File: config.mk
export PLATFORM = ihp-sg13g2
export DESIGN_NAME = resp_tx
export DESIGN_NICKNAME = d
export VERILOG_FILES = /design/src/rtl/resp_tx.sv
export SDC_FILE = /design/constraint.sdc
export NUM_CORES = 1
export LEC_CHECK = 0
export BUFFER_PORTS_ARGS = -buffer_cell sg13g2_buf_2
export CORE_MARGIN = 20
export CORE_UTILIZATION = 55
export DETAILED_ROUTE_END_ITERATION = 8
export PLACE_DENSITY = 0.85
export SLEW_MARGIN = 25
export SYNTH_ARGS = -nofsm -noshare
export SYNTH_HDL_FRONTEND = slang
export SYNTH_SLANG_ARGS = --single-unit
File: constraint.sdc
create_clock -name iClock -period 1.5 [get_ports iClock]
set_input_delay 0.3 -clock iClock [delete_from_list [all_inputs] [get_ports iClock]]
set_output_delay 0.3 -clock iClock [all_outputs]
set_load 0.05 [all_outputs]
File: src/rtl/resp_tx.sv
// Response transmitter for the GPU host link.
// Buffers 16-bit answer words from the memory controller in a small FIFO and
// serializes each one MSB byte first to the UART transmitter using the
// start/sent handshake. A per-byte no-answer timeout keeps the link moving if
// the UART never reports completion.
module resp_tx #(
    parameter int FIFO_DEPTH = 4,
    parameter int TIMEOUT    = 1024
) (
    input  logic                          iClock,
    input  logic                          iReset,
    input  logic [15:0]                   iRespWord,
    input  logic                          iRespValid,
    output logic                          oRespReady,
    output logic [7:0]                    oTxByte,
    output logic                          oTxStart,
    input  logic                          iTxSent,
    output logic                          oBusy,
    output logic [$clog2(FIFO_DEPTH):0]   oLevel,
    output logic                          oOverflow,
    output logic                          oTimeout
);

    localparam int AW = $clog2(FIFO_DEPTH);
    localparam int TW = (TIMEOUT > 1) ? $clog2(TIMEOUT) : 1;

    localparam logic [AW-1:0] PTR_ONE    = AW'(1);
    localparam logic [AW:0]   CNT_ONE    = (AW + 1)'(1);
    localparam logic [AW:0]   FULL_COUNT = (AW + 1)'(FIFO_DEPTH);

    // Last timer value before a byte is declared lost; unused when disabled.
    localparam int unsigned   TIMER_LAST_I = (TIMEOUT == 0) ? 0 : (TIMEOUT - 1);
    localparam logic [TW-1:0] TIMER_LAST   = TW'(TIMER_LAST_I);
    localparam logic [TW-1:0] TIMER_MAX    = {TW{1'b1}};
    localparam logic [TW-1:0] TIMER_ONE    = TW'(1);
    localparam bit            TIMEOUT_EN   = (TIMEOUT != 0);

    localparam logic [2:0] IDLE    = 3'd0;
    localparam logic [2:0] SEND_HI = 3'd1;
    localparam logic [2:0] WAIT_HI = 3'd2;
    localparam logic [2:0] SEND_LO = 3'd3;
    localparam logic [2:0] WAIT_LO = 3'd4;

    logic [15:0]   fifoMem [FIFO_DEPTH];
    logic [AW-1:0] wrPtr;
    logic [AW-1:0] rdPtr;
    logic [AW:0]   count;
    logic [15:0]   headWord;

    logic [2:0]    state;
    logic [2:0]    stateNext;
    logic [15:0]   word;
    logic [TW-1:0] timer;
    logic [7:0]    txByte;
    logic          txStart;
    logic          overflow;

    logic          pushEn;
    logic          popEn;
    logic          isFull;
    logic          loadHi;
    logic          loadLo;
    logic          timerClear;
    logic          timerInc;
    logic          timeoutHit;

    assign headWord = fifoMem[rdPtr];

    // FIFO handshake decode; a full FIFO rejects a push even when popping.
    always_comb begin
        isFull = (count == FULL_COUNT);
        if (iRespValid && !isFull) begin
            pushEn = 1'b1;
        end else begin
            pushEn = 1'b0;
        end
        if ((state == IDLE) && (count != '0)) begin
            popEn = 1'b1;
        end else begin
            popEn = 1'b0;
        end
    end

    // Next-state logic: byte sequencing, handshake and timeout decisions.
    always_comb begin
        stateNext  = state;
        loadHi     = 1'b0;
        loadLo     = 1'b0;
        timerClear = 1'b0;
        timerInc   = 1'b0;
        timeoutHit = 1'b0;
        case (state)
            IDLE: begin
                if (count != '0) begin
                    stateNext = SEND_HI;
                    loadHi    = 1'b1;
                end else begin
                    stateNext = IDLE;
                end
            end
            SEND_HI: begin
                stateNext  = WAIT_HI;
                timerClear = 1'b1;
            end
            WAIT_HI: begin
                if (iTxSent) begin
                    stateNext = SEND_LO;
                    loadLo    = 1'b1;
                end else if (TIMEOUT_EN && (timer == TIMER_LAST)) begin
                    stateNext  = IDLE;
                    timeoutHit = 1'b1;
                end else begin
                    timerInc = 1'b1;
                end
            end
            SEND_LO: begin
                stateNext  = WAIT_LO;
                timerClear = 1'b1;
            end
            WAIT_LO: begin
                if (iTxSent) begin
                    stateNext = IDLE;
                end else if (TIMEOUT_EN && (timer == TIMER_LAST)) begin
                    stateNext  = IDLE;
                    timeoutHit = 1'b1;
                end else begin
                    timerInc = 1'b1;
                end
            end
            default: begin
                stateNext = IDLE;
            end
        endcase
    end

    // FIFO storage; contents need no reset because pointers gate every read.
    always_ff @(posedge iClock) begin
        if (pushEn) begin
            fifoMem[wrPtr] <= iRespWord;
        end
    end

    // FIFO pointers and occupancy count.
    always_ff @(posedge iClock or posedge iReset) begin
        if (iReset) begin
            wrPtr <= '0;
            rdPtr <= '0;
            count <= '0;
        end else begin
            if (pushEn) begin
                wrPtr <= wrPtr + PTR_ONE;
            end
            if (popEn) begin
                rdPtr <= rdPtr + PTR_ONE;
            end
            case ({pushEn, popEn})
                2'b10:   count <= count + CNT_ONE;
                2'b01:   count <= count - CNT_ONE;
                default: count <= count;
            endcase
        end
    end

    // FSM state, word latch and per-byte timer (saturating when disabled).
    always_ff @(posedge iClock or posedge iReset) begin
        if (iReset) begin
            state <= IDLE;
            word  <= 16'h0000;
            timer <= '0;
        end else begin
            state <= stateNext;
            if (loadHi) begin
                word <= headWord;
            end
            if (timerClear) begin
                timer <= '0;
            end else if (timerInc && (timer != TIMER_MAX)) begin
                timer <= timer + TIMER_ONE;
            end
        end
    end

    // Registered UART strobe and byte: valid together during the SEND cycle,
    // byte held until the next SEND.
    always_ff @(posedge iClock or posedge iReset) begin
        if (iReset) begin
            txByte  <= 8'h00;
            txStart <= 1'b0;
        end else if (loadHi) begin
            txByte  <= headWord[15:8];
            txStart <= 1'b1;
        end else if (loadLo) begin
            txByte  <= word[7:0];
            txStart <= 1'b1;
        end else begin
            txStart <= 1'b0;
        end
    end

    // Registered overflow pulse for a push refused because the FIFO is full.
    always_ff @(posedge iClock or posedge iReset) begin
        if (iReset) begin
            overflow <= 1'b0;
        end else begin
            overflow <= iRespValid && isFull;
        end
    end

    assign oTxByte    = txByte;
    assign oTxStart   = txStart;
    assign oOverflow  = overflow;
    assign oRespReady = !isFull;
    assign oLevel     = count;
    assign oBusy      = (state != IDLE) || (count != '0);
    // Flags the byte's final waiting cycle, exactly TIMEOUT cycles after its start.
    assign oTimeout   = timeoutHit;

endmodule
; Yosys cells after proc, flatten, opt, wreduce, memory -nomap -nowiden
; Memory sizes are Yosys's and may differ from the RTL's.
; Cells that the tools add are included.
[totals]
regBits = 38
latch_bits = 0
ramBits = 64
rom_bits = 0
in_bits = 20
output_inout_bits = 16
elab_cells = 65
memories = 1
[memory_table]
columns = memory, depth, width, read_ports, rd_ports_with_merged_regs, wr, line_no
row1 = fifoMem, 4, 16, 1, 0, 1, 44  ; logic [15:0] fifoMem [FIFO_DEPTH];
[classes]
n_addsub = 5
multipliers = 0
div = 0
n_lt_le_gt_ge = 0
eq_ne = 9
shifts = 0
mux = 27
bitwise_logic = 0
reduce_logical = 14
[op_table]
columns = operator, count
row1 = 10-bit two-way mux, 2
row2 = 1-bit two-way mux, 18
row3 = 8-bit two-way mux, 2
row4 = 3-bit case mux with 5 select lines, 1
row5 = 10-bit by 1-bit adder with 10-bit output (second input constant), 1
row6 = 10-bit equality test (second input constant), 1
row7 = 10-bit != test (second input constant), 1
row8 = 3-bit two-way mux, 3
row9 = 3-bit by 2-bit equality test with 1-bit output (second input constant), 2
row10 = 3-bit equality test (second input constant), 2
row11 = 3-bit case mux with 2 select lines, 1
row12 = 2-bit nonzero test, 3
row13 = 3-bit nonzero test, 2
row14 = 2-bit by 1-bit adder with 2-bit output (second input constant), 2
row15 = 1-bit logical AND, 4
row16 = 2-bit OR reduction, 2
row17 = 3-bit by 1-bit adder with 3-bit output (second input constant), 1
row18 = 3-bit by 1-bit equality test with 1-bit output (second input constant), 1
row19 = 3-bit zero test, 1
row20 = 3-bit by 1-bit subtractor with 3-bit output (second input constant), 1
row21 = 2-bit by 1-bit equality test with 1-bit output (second input constant), 1
row22 = 2-bit equality test (second input constant), 1
row23 = 1-bit zero test, 1
row24 = 1-bit logical OR, 1

; Logic depth before layout (Yosys ltp)
; Gate-level depths: netlist (run 1).
[depth]
ltp_word = 7
mapped_depth = 7
ltp_nobuf = 4

; Least setup slack after synthesis (run 1)
; No wires, ideal clock.
[synth_path]
path_type = flip-flop to flip-flop
from = reg count[0] (netlist: oLevel[0])
to = mem fifoMem[0][10]
t_arrival_ps = 1174
slack_ps = 204
path_stages_with_launch = 8
n_path_buf = 3
synth_period_minus_slack_ps = 1296
path_cell_list = dfrbpq_1 > buf_8 > nor2_1 > a21oi_2 > and3_1 > buf_4 > buf_8 > mux2_1
[synth_between]
elab_chain_cells = 6
[synth_rtl]
columns = item, line_no
row1 = start: declaration, 47  ; logic [AW:0] count;
row2 = start signal: assignment, 157  ; 2'b10: count <= count + CNT_ONE;
row3 = start signal: assignment, 158  ; 2'b01: count <= count - CNT_ONE;
row4 = start signal: assignment, 159  ; default: count <= count;
row5 = 3-bit equality test, 71  ; isFull = (count == FULL_COUNT);
row6 = 1-bit zero test, 72  ; if (iRespValid && !isFull) begin
row7 = 1-bit logical AND, 72
row8 = 1-bit two-way mux, 72
row9 = 1-bit two-way mux, 138  ; if (pushEn) begin
row10 = 1-bit two-way mux (implied by the code), 139  ; fifoMem[wrPtr] <= iRespWord;
row11 = end: declaration, 44
; No other way between the ends.

; Worst setup path after layout (run 1)
[layout_path]
from = reg timer[3]
to = out oTimeout
[layout_between]
elab_chain_cells = 4
[layout_rtl]
columns = item, line_no
row1 = start: declaration, 53  ; logic [TW-1:0] timer;
row2 = start signal: assignment, 178  ; timer <= timer + TIMER_ONE;
row3 = 10-bit equality test, "109, 123"
row4 = 1-bit two-way mux, "109, 123"
row5 = 1-bit two-way mux, 106  ; if (iTxSent) begin
row6 = 1-bit two-way mux, n/a
row7 = end: declaration, 21  ; output logic oTimeout
; No other way between the ends.

==> metrics, run 1 <==
Sw Pwr roughly 2.6 mW; power per cell area approximately 1100 nW/um^2; clk sinks 101; die height around 160 um; sequential-to-total area share from yosys stat between 50% and 60%; clock power share 14.1%; biggest cell delay along the critical path ~0.24 ns; cell taking the most area after synthesis dfrbpq_1; critical-path cell list nand4_1, nor3_2, and2_1, buf_4; Yosys warning count 1; DRT iter0 DRCs 144; FF+latch count, synth approximately 100; Avg Synthesized Cell Area between 20 and 25 um^2; root buffer cell buf_4; n_taps 0; area occupied by registers just under 5000 um^2; Initial Util approximately 57%; Buf+Inv Stages, Crit Path 1; vias in the first global route between 3000 and 4000; antenna violations before repair 0; top cell type's share of synthesized area 58.6%; largest family of logic cells by synthesized area multiplexers; post-DP HPWL 10.0 mm; Final setup violation count 0; Overflow after GRT 0; DRT antenna net count 0; routed vias between 2000 and 3000; LEAKAGE just under 400 nW; Synth Instances between 300 and 400; GRT Overall Usage roughly 7%; top achievable clock speed 0.702 GHz; WS Path Type reg2out; post-synthesis compound-gate area fraction 4.44%; H-tree depth 4; DRC errors left 0; Slew HR between 80% and 90%; IO buf count 35; Core ar. about 15000 um^2; sw frac around 25%; total wire length 13.1 mm; Seq pwr share between 50% and 60%; Top Family by Delay on Critical Path simple AND/OR/NAND/NOR gates; Synth Cell Area 8450 um^2; fillers 679; setup TNS 0 ns; worst-margin pin slew approximately 0.33 ns; Ant. Diodes 0; WL/cell between 20 and 30 um; # hold bufs at CTS 0; Placement Rows 32; crit path DAT about 1.1 ns; CP Launch Type register; largest net degree at the start of global routing 17; RSZ-0062 raised after global routing true; num ports 36; CTS clk-pin slew, worst paths roughly 0.040 ns; first-pass GRT wire length 20.6 mm; Layout Skew approximately 0.012 ns; CP endpoint kind primary output; post_cts resized 0; number of buffers added for setup after CTS 0; CP max-delay cell dfrbpq_1; area grow syn2layout 14.6%; vias per cell slightly above 6; clock insertion delay at the later pin of the skew report 0.34 ns; CP max FO 6; failing checks fanout limit; Internal around 7.9 mW; synth unique cells 35; routability cong. ~0.48; Multi-input gate area between 3000 and 4000 um^2; Worst VDD drop 8480 uV; share of cells above drive strength 1 around 14%; 1st-pass router iterations 4; TritonCTS buffer count 17; simple-gate share of the synthesized area approximately 8.0%; Max clock buf depth 2; fin nets approximately 500; max-fanout violation count 1; XOR/XNOR share of the synthesized area 1.37%; post-synthesis mux area share between 20% and 30%; Max Slew Vio Count 0; crit path time final roughly 1.4 ns; synth top area cells dfrbpq_1 (59%), mux2_1 (16%), mux4_1 (7.2%); combinational fraction of design power 29.5%; CTS tree built; Die X ~160 um; outcome complete, but fails checks; Fin. Hold Viols 0; Post-Place Setup Slack roughly 0.22 ns; Req. time, crit path approximately 1.2 ns; Final Cycle Share 95.0%; Total Die Area between 20000 and 30000 um^2; # Max-Cap Violations 0; Min-Delay Path Class in2reg; worst setup margin between 0.07 and 0.08 ns
path summary, 6_finish.rpt:
check                                           start  slack [ns]                        to  depth (start not counted)
worst max-delay path             timer[3]$_DFFE_PP0P_        0.07                  oTimeout                          4
worst min-delay path                    iRespWord[11]        0.17  fifoMem[2][11]$_DFFE_PP_                          2
worst max register to register   timer[3]$_DFFE_PP0P_        0.25      timer[8]$_DFFE_PP0P_                          5
worst min register to register  oLevel[0]$_DFFE_PP0P_        0.31     oLevel[0]$_DFFE_PP0P_                          1
max in group asynchronous                      iReset        0.83      timer[2]$_DFFE_PP0P_                          4
min in group asynchronous                      iReset        0.31     oLevel[1]$_DFFE_PP0P_                          2
metrics by stage:
stage               area, um^2  power, mW  utilization (%)  cells  hold slack, ns
floorplan                 8900       8.44                -    405           0.269
global placement          9210       8.96             61.7    455           0.290
detailed placement        9210       9.11             61.7    455           0.302
CTS                       9670       10.6             64.8    483           0.157
global route              9680       11.0             64.9    483           0.122
finish                    9680       10.6             64.9    483           0.171
logic make-up after synthesis:
group                     Yosys count
AOI/OAI and AO/OA                  38
xor gates and xnor gates            8
buffers and inverters              33
DFF                               101
muxes                              90
other                               1
and+or+nand+nor                    71
metal layers:
metal / wire [um] / track usage, %
Metal2: 7670 / 18.8
Metal5: 29 / 0
Metal3: 5170 / 9.79
Metal4: 223 / 0
worst reg2reg max path, stage by stage, from the launching register on:
cell and delay (ns):
dfrbpq_1 0.24, nand4_1 0.17, buf_1 0.16, nor4_2 0.27
a21oi_1 0.14, nor3_1 0.13
flip-flops by register name, indices dropped and copies added (netlist names):
signal,flops
rdPtr,2
fifoMem,64
oTxByte,8
word,8
state,3
oOverflow,1
timer,10
wrPtr,2
oLevel,3
Yosys cell counts:
library cell	instances
and3_1	3
dfrbpq_1	101
tiehi	1
nor4_2	1
a21o_1	1
a221oi_1	1
nor3_2	1
nand2b_1	5
or4_1	1
xor2_1	1
buf_2	2
and2_1	6
inv_1	14
nor3_1	5
or3_1	4
buf_4	8
nand3b_1	1
xnor2_1	7
and4_1	2
a21oi_1	16
mux2_1	74
nand2_2	1
a21oi_2	1
buf_8	6
nor2_1	11
or2_1	1
mux4_1	16
o21ai_1	10
nor2b_1	4
buf_1	3
nand4_1	2
nand2_1	14
a22oi_1	9
nor4_1	2
nand3_1	7
cell type report:
class                           count  area share, %
Multi-Input combinational cell    207           32.3
Sequential cell                   101           51.1
Tie cell                           64           4.80
Timing Repair Buffer               69           6.35
Inverter                           14          0.787
Clock inverter                     11          0.618
Clock buffer                       17           4.05
power by group through the flow:
| stage | combinational, mW | clock (mW) | sequential [mW] |
|---|---|---|---|
| after CTS | 3.13 | 1.53 | 5.97 |
| after floorplan | 2.44 | 0 | 5.99 |
| after global routing | 3.34 | 1.62 | 6.06 |
| after global placement | 3.00 | 0 | 5.95 |
| final | 3.11 | 1.49 | 5.95 |
| after detailed placement | 3.11 | 0 | 6.00 |
layout by cell type (no fill, tap or decap), drive strengths merged, types with 6 or more instances in the layout:
cell	n
mux2	74
nand3	7
inv	25
dfrbpq	101
mux4	16
and2	6
buf	86
nand2	15
a22oi	9
o21ai	10
xnor2	7
nor3	6
tiehi	64
nor2	11
a21oi	17
Note: power is estimated with default switching activity, not from simulation.
==> run 2, diff against run 1 <==
--- a/config.mk
+++ b/config.mk
@@ -5,6 +5,7 @@
 export SDC_FILE = /design/constraint.sdc
 export NUM_CORES = 1
 export LEC_CHECK = 0
+export ABC_AREA = 1
 export BUFFER_PORTS_ARGS = -buffer_cell sg13g2_buf_2
 export CORE_MARGIN = 20
 export CORE_UTILIZATION = 55
==> constraint.sdc (replaced) <==
create_clock -name iClock -period 1.5 [get_ports iClock]
set_input_delay 0.3 -clock iClock [delete_from_list [all_inputs] [get_ports iClock]]
set_output_delay 0.3 -clock iClock [all_outputs]
set_load 0.1 [all_outputs]
==> run 2 against run 1 <==
Net effect:
- the flow finishes with violations (fanout limit, setup timing)
- final cell count increased by 50%
- combinational power increased by 5%
- synthesized cell count increased by 56%
- setup slack got worse by 0.42 ns
- routed wire length increased by 18%
- flip-flop and latch count unchanged
- die area increased by 0.84%
- sequential power decreased by 4.5%
- worst hold slack got worse by 0.050 ns
- design area increased by 6.7%
- via count increased by 38%
==> metrics, run 2 <==
n_taps 0 (unchanged); max reg flops 64 (unchanged); failing checks fanout limit, setup timing; CP Launch Type register; top achievable clock speed 0.542 GHz (-23%); Post-Place Setup Slack 0.0315 ns (-0.191 ns); Fin. Hold Viols 0 (unchanged); Overflow after GRT 0 (unchanged); Yosys warning count 1 (unchanged); DRT iter0 DRCs 174 (+21%); Initial Util 56.8% (+0.19 points); DRC errors left 0 (unchanged); IO buf count 35 (unchanged); Req. time, crit path 1.72 ns (+0.52 ns); fillers 700 (+3.1%); Worst VDD drop 17700 uV (+110%); count leader, synth o21ai_1; CTS clk-pin slew, worst paths 0.04 ns (about the same); DP Cell Count 657 (+44%); worst-margin pin slew 0.291 ns (-0.0349 ns); WHS Path Cells 2 (unchanged); Hold Path Origin iRespValid; top cell type's share of synthesized area 57.9% (-0.65 points); total wire length 15.4 mm (+18%); critical-path cell list nand2_2, buf_1, buf_1, buf_1, buf_1, buf_1, buf_1, buf_1, buf_1, buf_1, buf_1, buf_1, buf_1, buf_1, buf_1, buf_1, buf_2, o21ai_1, nand2b_1, nor2_1, nand2b_1; worst setup margin -0.346 ns (-0.420 ns); routability cong. 0.476 (-0.31%); post-synthesis mux area share 0% (-23 points); Final Cycle Share 123% (+28 points); root buffer cell buf_4; clock insertion delay at the later pin of the skew report 0.34 ns (about the same); most frequent cells in the layout o21ai_1 (107), nand2_1 (104), dfrbpq_1 (94), buf_1 (83), inv_1 (71); Min-Delay Path Class in2reg; clk sinks 101 (unchanged); Max clock buf depth 2 (unchanged); Post-Layout Cell Count 726 (+50%); Avg Synthesized Cell Area 16.0 um^2 (-35%); commonest non-fill, non-tap cell in the layout o21ai_1; Synth Instances 535 (+56%); share of cells above drive strength 1 11.7% (-2.6 points); WS Path Type reg2reg; max-fanout violation count 1 (unchanged); simple-gate share of the synthesized area 16.4% (+8.5 points); CP max FO 2 (-4); dpl cell area 9520 um^2 (+3.4%); post-DP HPWL 10.9 mm (+9.2%); biggest cell delay along the critical path 0.19 ns (-0.05 ns); worst-case reg-to-reg path depth 21 (+16); TritonCTS buffer count 17 (unchanged); 1st-pass router iterations 4 (unchanged); Layout Skew 0.00695 ns (-0.00467 ns); Max Slew Vio Count 0 (unchanged); synth top area cells dfrbpq_1 (58%), o21ai_1 (11%), nand2_1 (8.9%); synth unique cells 24 (-31%); Core ar. 15000 um^2 (+0.78%); die height 165 um (+0.42%); Final Instance Area 10300 um^2 (+6.7%); CP max-delay cell dfrbpq_2; largest net degree at the start of global routing 17 (unchanged); register name with the most flops fifoMem; Ant. Diodes 0 (unchanged); Total Die Area 27100 um^2 (+0.84%); num ports 36 (unchanged); Synth Cell Area 8540 um^2 (+1.1%); outcome complete, but fails checks; Synth Flop Type dfrbpq_1; first-pass GRT wire length 24.2 mm (+17%); GRT Overall Usage 7.79% (+0.91 points); WL/cell 21.3 um (-22%); crit path DAT 2.07 ns (+0.94 ns); area grow syn2layout 20.9%; H-tree depth 4 (unchanged); routed vias 4080 (+38%); Final setup violation count 8 (+8); Reg-to-Reg Start timer[1]$_DFFE_PP0P_; cell taking the most area after synthesis dfrbpq_1; most frequent cells after synthesis o21ai_1 (107), nand2_1 (105), dfrbpq_1 (101), inv_1 (62), a21oi_1 (37); Slew HR 88.4% (+1.4 points); hold worst-path end oOverflow$_DFF_PP0_; fin nets 737 (+49%); crit path time final 1.85 ns (+0.420 ns); DRT antenna net count 0 (unchanged); top flop regs fifoMem (64), timer (10); largest family of logic cells by synthesized area compound AO/OA/AOI/OAI gates; CP endpoint kind register; RSZ-0062 raised after global routing true; Most Frequent Cell on Critical Path buf_1; power per cell area 1010 nW/um^2 (-7.4%); XOR/XNOR share of the synthesized area 1.70% (+0.32 points); CTS tree built; LEAKAGE 359 nW (-8.5%); vias in the first global route 3924 (+25%); FF+latch count, synth 101 (unchanged); Placement Rows 32 (unchanged); # Max-Cap Violations 0 (unchanged); Die X 165 um (+0.42%); sequential-to-total area share from yosys stat 57.9% (-0.65 points); Reg2Reg Setup Slack -0.35 ns (-0.60 ns); reg-to-reg endpoint timer[3]$_DFFE_PP0P_; vias per cell 5.62 (-8.5%); antenna violations before repair 0 (unchanged); post-synthesis compound-gate area fraction 16.6% (+12 points)
-- run 2: cell count changes after synthesis, moves of 21 or more --
cell,delta
o21ai_1,+97
nand2_1,+91
mux2_1,-74
inv_1,+48
buf_1,+25
a21oi_1,+21
-- run 2: report_power, final --
part	switching, mW	internal [mW]	total, mW
Combinational	2.20	1.04	3.25
Clock	0.658	0.828	1.49
Sequential	0.416	5.27	5.68
Total	3.28	7.14	10.4
-- run 2: area by class of cell --
cell class,instances,area (um^2),share of cell area [%]
flip-flops and latches,101,4960,48.0
multi-input cells,340,3000,29.1
repair buffers,130,1090,10.6
tie cells,64,464,4.50
clock buffers,17,392,3.80
inverters,63,352,3.41
clock inverters,11,59.9,0.580
-- run 2: timing repair --
action | 4_1_cts | 5_1_grt
setup buffers | 20 | 102
setup endpoints to repair | 1 | 10
pin swaps | 7 | 9
hold buffers | 0 | 0
resized for setup | 6 | 11
-- run 2: worst max path at each step --
| stage | endpoint | from | slack, ns | cells after the start |
|---|---|---|---|---|
| after floorplan | fifoMem[0][12]$_DFFE_PP_ | oLevel[0]$_DFFE_PP0P_ | 0.007 | 9 |
| after global placement | oTimeout | timer[0]$_DFFE_PP0P_ | 0.13 | 8 |
| after detailed placement | oTimeout | timer[0]$_DFFE_PP0P_ | 0.03 | 8 |
| after CTS | oTimeout | timer[0]$_DFFE_PP0P_ | -0.23 | 8 |
| after global routing | timer[3]$_DFFE_PP0P_ | timer[0]$_DFFE_PP0P_ | -0.48 | 21 |
| final | timer[3]$_DFFE_PP0P_ | timer[1]$_DFFE_PP0P_ | -0.35 | 21 |
-- run 2: kinds of logic after synthesis --
family / after synthesis
DFF: 101
AOI/OAI and AO/OA: 153
and+or+nand+nor: 177
xor gates and xnor gates: 10
buffers and inverters: 93
other: 1
-- run 2: routing by layer --
| layer | track usage [%] | part of all wire [%] | vias to the layer above | routed length (um) |
|---|---|---|---|---|
| Metal4 | 0.0510 | 5.2 | 0 | 805 |
| Metal3 | 10.7 | 39 | 124 | 5960 |
| Metal5 | 0 | 0 | - | 0 |
| Metal1 | - | - | 2124 | - |
| Metal2 | 21.6 | 56 | 1832 | 8670 |
-- run 2: per-stage QoR --
step	hold WS, ns	power, mW	utilization [%]	TNS, ns
after CTS	0.113	10.4	67.5	-0.519
after global placement	0.270	8.70	63.3	0
final	0.121	10.4	68.7	-0.945
after global routing	0.0780	11.0	68.7	-2.17
after detailed placement	0.276	8.88	63.3	0
after floorplan	0.260	8.01	-	0
-- run 2: critical path: cells and delay by family (launching register included) --
kind                   cells  cell delay (ns)
buffers and inverters     16             1.13
and+or+nand+nor            4             0.30
DFF                        1             0.19
AOI/OAI and AO/OA          1             0.09
==> run 3, diff against run 2 <==
--- a/config.mk
+++ b/config.mk
@@ -8,9 +8,9 @@
 export ABC_AREA = 1
 export BUFFER_PORTS_ARGS = -buffer_cell sg13g2_buf_2
 export CORE_MARGIN = 20
-export CORE_UTILIZATION = 55
+export CORE_UTILIZATION = 44
 export DETAILED_ROUTE_END_ITERATION = 8
-export PLACE_DENSITY = 0.85
+export PLACE_DENSITY = 0.71
 export SLEW_MARGIN = 25
 export SYNTH_ARGS = -nofsm -noshare
 export SYNTH_HDL_FRONTEND = slang
==> run 3 against run 2 <==
Net effect:
- the run still ends with fanout limit, setup timing unresolved
- flip-flop and latch count unchanged
- non-clock buffer count fell by 8
- via count is 3.6% lower
- critical path depth decreased by 12
- first-iteration DRC count grew 6.3%
- worst hold slack gained 0.044 ns
- global-route usage shrank 1.0 points
- sequential share of layout area down 1.2 points
- critical path type is now reg2out
- largest power group unchanged
==> metrics, run 3 (synthesized netlist as in run 2, its figures left out) <==
root buffer cell buf_8; Final setup violation count 4 (-4); antenna violations before repair 0 (unchanged); Req. time, crit path 1.20 ns (-0.52 ns); Max Slew Vio Count 0 (unchanged); Seq pwr share 50.2% (-4.4 points); 1st-pass router iterations 4 (unchanged); DRT iter0 DRCs 185 (+6.3%); Total Die Area 32200 um^2 (+19%); hold slack 0.165 ns (+0.0442 ns); first-pass GRT wire length 24.7 mm (+2.3%); routed vias 3934 (-3.6%); top achievable clock speed 0.588 GHz (+8.4%); TritonCTS buffer count 17 (unchanged); commonest non-fill, non-tap cell in the layout o21ai_1; worst setup margin -0.202 ns (+0.144 ns); clk sinks 101 (unchanged); routability cong. 0.476 (about the same); vias per cell 5.48 (-2.5%); clock power share 21.4% (+7.1 points); Sw Pwr 3.36 mW (+2.4%); share of cells above drive strength 1 11.3% (-0.43 points); max reg flops 64 (unchanged); Util after Layout 56.1% (-13 points); Slew HR 89.3% (+0.87 points); Post-Place Setup Slack 0.112 ns (+0.0800 ns); vias in the first global route 4081 (+4.0%); crit path DAT 1.40 ns (-0.67 ns); GRT Overall Usage 6.77% (-1.0 points); max-fanout violation count 1 (unchanged); Post-Layout Cell Count 718 (-1.1%); combinational fraction of design power 28.4% (-2.8 points); Overflow after GRT 0 (unchanged); Ant. Diodes 0 (unchanged); sw frac 29.8% (-1.7 points); GR peak layer Metal2; Layout Skew 0.00691 ns (-0.0000428 ns); # Max-Cap Violations 0 (unchanged); Placement Rows 36 (+13%); failing checks fanout limit, setup timing; DRT antenna net count 0 (unchanged); register name with the most flops fifoMem; CP Launch Type register; Internal 7.91 mW (+11%); Fin. Hold Viols 0 (unchanged); n_taps 0 (unchanged); CP max FO 2 (unchanged); Min-Delay Path Class in2reg; IO buf count 35 (unchanged); die height 179 um (+8.9%); clock insertion delay at the later pin of the skew report 0.30 ns (-0.04 ns); crit path time final 1.70 ns (-0.144 ns); DP Cell Count 657 (unchanged); RSZ-0062 raised after global routing true; CTS clk-pin slew, worst paths 0.03 ns (about the same); power per cell area 1060 nW/um^2 (+5.5%); post-DP HPWL 10.6 mm (-3.6%); most frequent cells in the layout o21ai_1 (107), nand2_1 (103), dfrbpq_1 (94), buf_1 (78), inv_1 (70); Top Family by Delay on Critical Path simple AND/OR/NAND/NOR gates; WL/cell 20.9 um (-1.8%); total wire length 15.0 mm (-2.9%); largest net degree at the start of global routing 17 (unchanged); Worst VDD drop 22100 uV (+25%); fin nets 729 (-1.1%); Die X 179 um (+8.9%); critical-path cell list nand2_2, nor3_2, nand3_1, nor3_2, nand3_1, nor2_2, buf_1, and2_2, buf_16; num ports 36 (unchanged); WS Path Type reg2out; Core ar. 18900 um^2 (+26%); Buf+Inv Stages, Crit Path 2 (-14); # hold bufs at CTS 0 (unchanged); outcome complete, but fails checks; CP max-delay cell dfrbpq_2; grt Metal2 use 17.8% (-3.8 points); CP endpoint kind primary output; Final Cycle Share 113% (-9.6 points); worst-margin pin slew 0.269 ns (-0.0219 ns); biggest cell delay along the critical path 0.19 ns (about the same); H-tree depth 4 (unchanged); Max clock buf depth 2 (unchanged); LEAKAGE 579 nW (+61%); Metal4 Usage GRT 0.256% (+0.21 points); Metal3 GRT Util 9.91% (-0.84 points); CTS tree built; DRC errors left 0 (unchanged); top flop regs fifoMem (64), timer (10); area grow syn2layout 24.0%; Initial Util 45.2% (-12 points)
==> run 3: cell count changes in the layout (fill, tap and decap cells not counted), moves of 2 or more <==
cell | previous run | this run
buf_16 | 1 | 17
buf_8 | 16 | 1
buf_1 | 83 | 78
buf_4 | 6 | 2
inv_2 | 2 | 4
==> run 3: area by class of cell <==
type	instances	area [um^2]
fillers	1037	8290
flip-flops and latches	101	4960
multi-input cells	340	2990
repair buffers	122	1010
clock buffers	17	749
tie cells	64	464
inverters	63	350
clock inverters	11	59.9
==> run 3: metrics by stage <==
step | area, um^2 | total power [mW] | TNS (ns)
finish | 10600 | 11.3 | -0.567
global route | 10600 | 11.9 | -1.33
CTS | 10600 | 11.3 | -0.581
detailed placement | 9500 | 8.83 | 0
global placement | 9500 | 8.73 | 0
floorplan | 9010 | 8.01 | 0
==> run 3: routing by layer <==
metal	up-vias	wire length [um]
Metal5	-	0
Metal2	1743	8300
Metal3	87	6110
Metal4	0	577
Metal1	2104	-
==> run 3: final timing paths <==
kind	slack [ns]	cells after the start	end	from
max reg2reg	-0.15	16	timer[9]$_DFFE_PP0P_	timer[0]$_DFFE_PP0P_
max in group asynchronous	0.75	4	oTxByte[0]$_DFFE_PP0P_	iReset
min in group asynchronous	0.35	2	timer[4]$_DFFE_PP0P_	iReset
min reg2reg	0.29	1	wrPtr[0]$_DFFE_PP0P_	wrPtr[0]$_DFFE_PP0P_
max	-0.20	9	oTimeout	timer[0]$_DFFE_PP0P_
min	0.17	2	oOverflow$_DFF_PP0_	iRespValid
==> run 3: timing repair <==
action                                  4_1_cts  5_1_grt
pin swaps                                     8        7
endpoints found under the setup margin        1       12
resized for setup                             4       12
setup buffers                                39       15
==> run 3: power groups by stage <==
stage | clock, mW | combinational, mW | sequential (mW)
after floorplan | 0 | 1.95 | 6.07
after global placement | 0 | 3.07 | 5.66
after CTS | 2.45 | 3.18 | 5.66
after detailed placement | 0 | 3.14 | 5.69
final | 2.42 | 3.20 | 5.66
after global routing | 2.56 | 3.61 | 5.74
